[config.mk]
export PLATFORM = asap7
export DESIGN_NAME = register_file_mp
export DESIGN_NICKNAME = d
export VERILOG_FILES = /design/src/rtl/rf_pkg.sv /design/src/rtl/rf_scoreboard.sv /design/src/rtl/register_file_mp.sv
export SDC_FILE = /design/constraint.sdc
export NUM_CORES = 2
export LEC_CHECK = 0
export ABC_AREA = 1
export BUFFER_PORTS_ARGS = -buffer_cell BUFx2_ASAP7_75t_R
export CORE_UTILIZATION = 35
export CORNER = WC
export DETAILED_ROUTE_END_ITERATION = 12
export PLACE_DENSITY = 0.53
export SYNTH_ARGS = -nofsm -noshare
export SYNTH_HDL_FRONTEND = slang
export SYNTH_SLANG_ARGS = --single-unit
[constraint.sdc]
# times in ps, capacitances in fF
create_clock -name clk -period 350 [get_ports clk]
set_input_delay 35 -clock clk [delete_from_list [all_inputs] [get_ports clk]]
set_output_delay 35 -clock clk [all_outputs]
set_load 3 [all_outputs]
[src/rtl/rf_pkg.sv]
// Shared constants for the multi-port integer register file and its scoreboard.
package rf_pkg;

    localparam int DEFAULT_XLEN  = 32;
    localparam int DEFAULT_DEPTH = 32;
    localparam int REG_ADDR_W    = $clog2(DEFAULT_DEPTH);
    localparam int ZERO_REG      = 0;

endpackage : rf_pkg

[src/rtl/rf_scoreboard.sv]
// Per-register pending bits: set on issue, cleared on writeback, wiped on flush.
// Also performs the rd_busy lookup for every read port.
module rf_scoreboard
    import rf_pkg::*;
#(
    parameter int REG_FILE_DEPTH = DEFAULT_DEPTH,
    parameter int ADDR_W         = $clog2(REG_FILE_DEPTH),
    parameter int NUM_RD         = 2,
    parameter int NUM_WR         = 1,
    parameter int BYPASS         = 1
) (
    input  logic                     clk,
    input  logic                     reset_n,
    input  logic                     flush,
    input  logic                     issue_en,
    input  logic [ADDR_W-1:0]        issue_addr,
    input  logic [NUM_WR-1:0]        wr_valid,
    input  logic [NUM_WR*ADDR_W-1:0] wr_addr,
    input  logic [NUM_RD*ADDR_W-1:0] rd_addr,
    output logic [NUM_RD-1:0]        rd_busy
);

    logic [REG_FILE_DEPTH-1:0] pending;
    logic [REG_FILE_DEPTH-1:0] set_vec;
    logic [REG_FILE_DEPTH-1:0] clr_vec;

    // wr_valid already excludes x0 and out-of-range targets.
    always_comb begin
        set_vec = '0;
        clr_vec = '0;
        if (issue_en && issue_addr != ADDR_W'(ZERO_REG) && int'(issue_addr) < REG_FILE_DEPTH)
            set_vec[issue_addr] = 1'b1;
        for (int k = 0; k < NUM_WR; k++) begin
            if (wr_valid[k])
                clr_vec[wr_addr[k*ADDR_W +: ADDR_W]] = 1'b1;
        end
    end

    // Set is OR-ed in after the clear so a new producer supersedes the retiring one.
    always_ff @(posedge clk or negedge reset_n) begin
        if (!reset_n)
            pending <= '0;
        else if (flush)
            pending <= '0;
        else
            pending <= (pending & ~clr_vec) | set_vec;
    end

    always_comb begin
        rd_busy = '0;
        for (int i = 0; i < NUM_RD; i++) begin
            if (int'(rd_addr[i*ADDR_W +: ADDR_W]) < REG_FILE_DEPTH)
                rd_busy[i] = pending[rd_addr[i*ADDR_W +: ADDR_W]]
                             && !(BYPASS != 0 && clr_vec[rd_addr[i*ADDR_W +: ADDR_W]]);
        end
    end

endmodule : rf_scoreboard

[src/rtl/register_file_mp.sv]
// Multi-port integer register file: NUM_RD combinational reads, NUM_WR synchronous
// writes, optional same-cycle write-to-read bypass, and a RAW-hazard scoreboard.
module register_file_mp
    import rf_pkg::*;
#(
    parameter int XLEN              = DEFAULT_XLEN,
    parameter int REG_FILE_DEPTH    = DEFAULT_DEPTH,
    parameter int REG_FILE_ADDR_LEN = $clog2(REG_FILE_DEPTH),
    parameter int NUM_RD            = 2,
    parameter int NUM_WR            = 1,
    parameter int BYPASS            = 1
) (
    input  logic                                clk,
    input  logic                                reset_n,
    input  logic [NUM_WR-1:0]                   wr_en,
    input  logic [NUM_WR*REG_FILE_ADDR_LEN-1:0] wr_addr,
    input  logic [NUM_WR*XLEN-1:0]              wr_data,
    input  logic [NUM_RD*REG_FILE_ADDR_LEN-1:0] rd_addr,
    output logic [NUM_RD*XLEN-1:0]              rd_data,
    output logic [NUM_RD-1:0]                   rd_busy,
    input  logic                                issue_en,
    input  logic [REG_FILE_ADDR_LEN-1:0]        issue_addr,
    input  logic                                flush
);

    localparam int AW = REG_FILE_ADDR_LEN;

    logic [XLEN-1:0]   regs [REG_FILE_DEPTH];
    logic [NUM_WR-1:0] wr_valid;

    always_comb begin
        wr_valid = '0;
        for (int k = 0; k < NUM_WR; k++) begin
            wr_valid[k] = wr_en[k]
                          && wr_addr[k*AW +: AW] != AW'(ZERO_REG)
                          && int'(wr_addr[k*AW +: AW]) < REG_FILE_DEPTH;
        end
    end

    // NOTE: storage is reset because software may read any register before writing it,
    // so it maps to flops rather than a RAM macro. Ports are visited in ascending order
    // and the last non-blocking assignment to an element wins, giving the higher port priority.
    always_ff @(posedge clk or negedge reset_n) begin
        if (!reset_n) begin
            for (int r = 0; r < REG_FILE_DEPTH; r++)
                regs[r] <= '0;
        end else begin
            for (int k = 0; k < NUM_WR; k++) begin
                if (wr_valid[k])
                    regs[wr_addr[k*AW +: AW]] <= wr_data[k*XLEN +: XLEN];
            end
        end
    end

    // Bypass is suppressed while in reset so every read returns 0 until release.
    always_comb begin
        rd_data = '0;
        for (int i = 0; i < NUM_RD; i++) begin
            if (rd_addr[i*AW +: AW] != AW'(ZERO_REG) && int'(rd_addr[i*AW +: AW]) < REG_FILE_DEPTH)
                rd_data[i*XLEN +: XLEN] = regs[rd_addr[i*AW +: AW]];
            if (BYPASS != 0 && reset_n) begin
                for (int k = 0; k < NUM_WR; k++) begin
                    if (wr_valid[k] && wr_addr[k*AW +: AW] == rd_addr[i*AW +: AW])
                        rd_data[i*XLEN +: XLEN] = wr_data[k*XLEN +: XLEN];
                end
            end
        end
    end

    rf_scoreboard #(
        .REG_FILE_DEPTH (REG_FILE_DEPTH),
        .ADDR_W         (AW),
        .NUM_RD         (NUM_RD),
        .NUM_WR         (NUM_WR),
        .BYPASS         (BYPASS)
    ) u_scoreboard (
        .clk        (clk),
        .reset_n    (reset_n),
        .flush      (flush),
        .issue_en   (issue_en),
        .issue_addr (issue_addr),
        .wr_valid   (wr_valid),
        .wr_addr    (wr_addr),
        .rd_addr    (rd_addr),
        .rd_busy    (rd_busy)
    );

endmodule : register_file_mp

==> metrics.csv <==
metric,value,unit
status,"finished, violations left",
failing checks,setup timing,
CP Capture Type,output port,
ANT cells,0,
post-layout util,43.0,%
final period demand of the worst path,545,ps
maximum buffer depth of the clock tree,3,
CP Cell Sequence,"AND2x2, AOI211x1, OAI21x1, OAI21x1, OAI21x1, OAI21x1, BUFx3",
largest net degree at the start of global routing,76,
DRT iter0 DRCs,1629,
GRT busiest layer,M2,
slowest cell on the critical path,DFFASRHQNx1,
H-tree Lvls,3,
"Arr. time, crit path",510,ps
Yosys cell types,32,
"Slew Viols, Final",0,
final hold violations,0,
fillers,15000,
Setup WS pre-CTS,-179,ps
Die ar.,3180,µm²
remaining global-route overflow,0,
required time of the critical path,315,ps
WL per Instance,3.41,µm
Power Density,7590,nW/µm²
Post-Synthesis Cell Area,1040,µm²
Root Buffer,BUFx16f,
input/output buffers,122,
routed wl M3,17.8,mm
unrepaired setup endpoints after global routing,yes,
"commonest cells after routing, fill and taps aside","BUFx2 (1,365), NOR2x1 (1,116), DFFASRHQNx1 (1,024), TIEHIx1 (1,024), NAND2x1 (840)",
chip width,56.4,µm
Post-Syn Instances,7794,
Row Count,201,
vias in the first global route,74200,
Max-Slew Margin vs Limit,10.1,%
M3 global-route usage,27.6,%
M4 usage,3.36,%
Die Ht,56.4,µm
Worst Skew,0,ps
"most common cell after layout, fill and taps aside",BUFx2,
cell family with most CP delay,compound AO/OA/AOI/OAI gates,
initial core utilization,35.1,%
crit-path max FO,3,
maximum VDD drop,8.12,mV
CTS Buf Count,67,
Avg Inst Size Synth,0.133,µm²
Leak,13400,nW
RePlAce Congestion,0.612,
Most common cell on crit path,OAI21x1,
slowest cell delay on critical path,108,ps
share of layout cells above drive strength 1,31.5,%
DRT Pass-1 Iters,5,
worst-margin pin slew,288,ps
routed vias,88500,
crit path launch type,flop,
flop-to-flop setup slack,75,ps
total core area,2950,µm²
WL M2,13.9,mm
"Clk Latency, worst-skew pair",138,ps
Crit Path Category,flop to output port,
area added between synthesis and finish,22.4,%
sequential cell area fraction in the yosys report,37.5,%
DR vias/cell,8.14,
total wire length,37.0,mm
fmax,1.84,GHz
yosys warns,1,
M4 wire length,4.57,mm
crit path buf inv count,1,
DRC viols,0,
final hold slack,27.7,ps
final setup margin,-195,ps
Overall Global Routing Usage,13.7,%
DRT antenna net count,0,
Final Cycle Share,156,%
Post-DP HPWL,26.3,mm
CTS sink count,1024,
worst hold-check path type,primary input to flop,
CTS tree,built,
I/O Pins,123,
first-pass GRT wire length,51.6,mm
"Setup violations, final",66,
global-route track usage on M2,34.0,%
#FFs+latches synth,1024,
Max-Cap Viols,0,
Worst-path clk slew,23,ps
Nets,10300,
## worst register-to-register path: stages (launching register included)
cell,delay (ps)
DFFASRHQNx1,103
BUFx2,42
BUFx2,29
NAND2x1,18
OA21x2,32
BUFx2,25
## per-stage QoR
stage	total power, mW	TNS, ps	instance area [µm²]	cells
after floorplan	5.61	-1345	1090	8817
after global placement	6.59	-111763	1220	10600
after detailed placement	6.61	-113538	1220	10600
after CTS	9.59	-12253	1270	10800
after global routing	9.89	-12161	1270	10900
final	9.63	-10925	1270	10900
## state kept, by name, summed over array words and instances (netlist names)
name / flops
u_scoreboard.pending: 32
regs: 992
## synthesized netlist by cell type, drive strengths merged
master        n  area (µm²)
AND5          1       0.117
AND2        228        19.9
AO22         59        7.74
XNOR2        10        1.65
DFFASRHQN  1024         388
OR5          32        3.73
TIEHI         1      0.0437
OA21        764        78.0
NOR3         34        5.45
NAND3        89        14.3
NOR2       1120        98.2
OAI21       818        95.4
INV         488        21.5
AOI22        18        2.62
AOI21       432        50.4
NAND2       853        74.8
OAI22        74        10.8
BUF         750        58.6
AND3         31        2.71
AO21        766        67.0
AOI211      202        35.3
## final timing paths
| check | from | to | cells past startpoint |
|---|---|---|---|
| worst max-delay path | regs[910] | rd_data[46] | 7 |
| worst min-delay path | wr_data[7] | regs[519] | 4 |
| worst max register to register | regs[400] | regs[400] | 5 |
| worst min register to register | regs[542] | regs[542] | 2 |
| max in group asynchronous | reset_n | regs[470] | 6 |
| min in group asynchronous | reset_n | regs[286] | 3 |
## cell families after synthesis
kind of cell           after synthesis  share of synthesized area (%)
other                                1                        0.00422
AO/OA/AOI/OAI                     3133                           33.5
flip-flops                        1024                           37.5
AND/OR/NAND/NOR                   2388                           21.1
buffers and inverters             1238                           7.73
XOR/XNOR                            10                          0.159
## routing by layer
metal  vias to the layer above  part of all wire, %
M1                       29700                    -
M2                       51700                   38
M3                        6613                   48
M4                         426                   12
M5                           4                  1.8
M6                           2                0.022
M7                           -               0.0054
## repair_timing
item,CTS,global route
gates resized for setup,72,24
endpoints found under the hold margin,489,0
setup buffers,72,35
hold buffers,72,0
pin swaps,162,90
setup endpoints to repair,66,70
## cell type report
| class | instances | area [µm²] | share of cell area, % |
|---|---|---|---|
| tie | 1024 | 44.8 | 3.53 |
| clock inverter | 15 | 1.37 | 0.108 |
| inverter | 488 | 22.5 | 1.78 |
| clock buffer | 105 | 36.7 | 2.89 |
| tap | 605 | 17.6 | 1.39 |
| multi-input combinational | 5531 | 569 | 44.8 |
| timing repair buffer | 2077 | 188 | 14.9 |
| sequential | 1024 | 388 | 30.6 |
## power breakdown
part	internal, mW	switching (mW)	total, mW	leakage, nW
combinational	1.61	1.64	3.26	9990
sequential	3.03	0.392	3.42	2590
clock	1.86	1.08	2.94	834
Note: power is estimated with default switching activity, not from simulation.
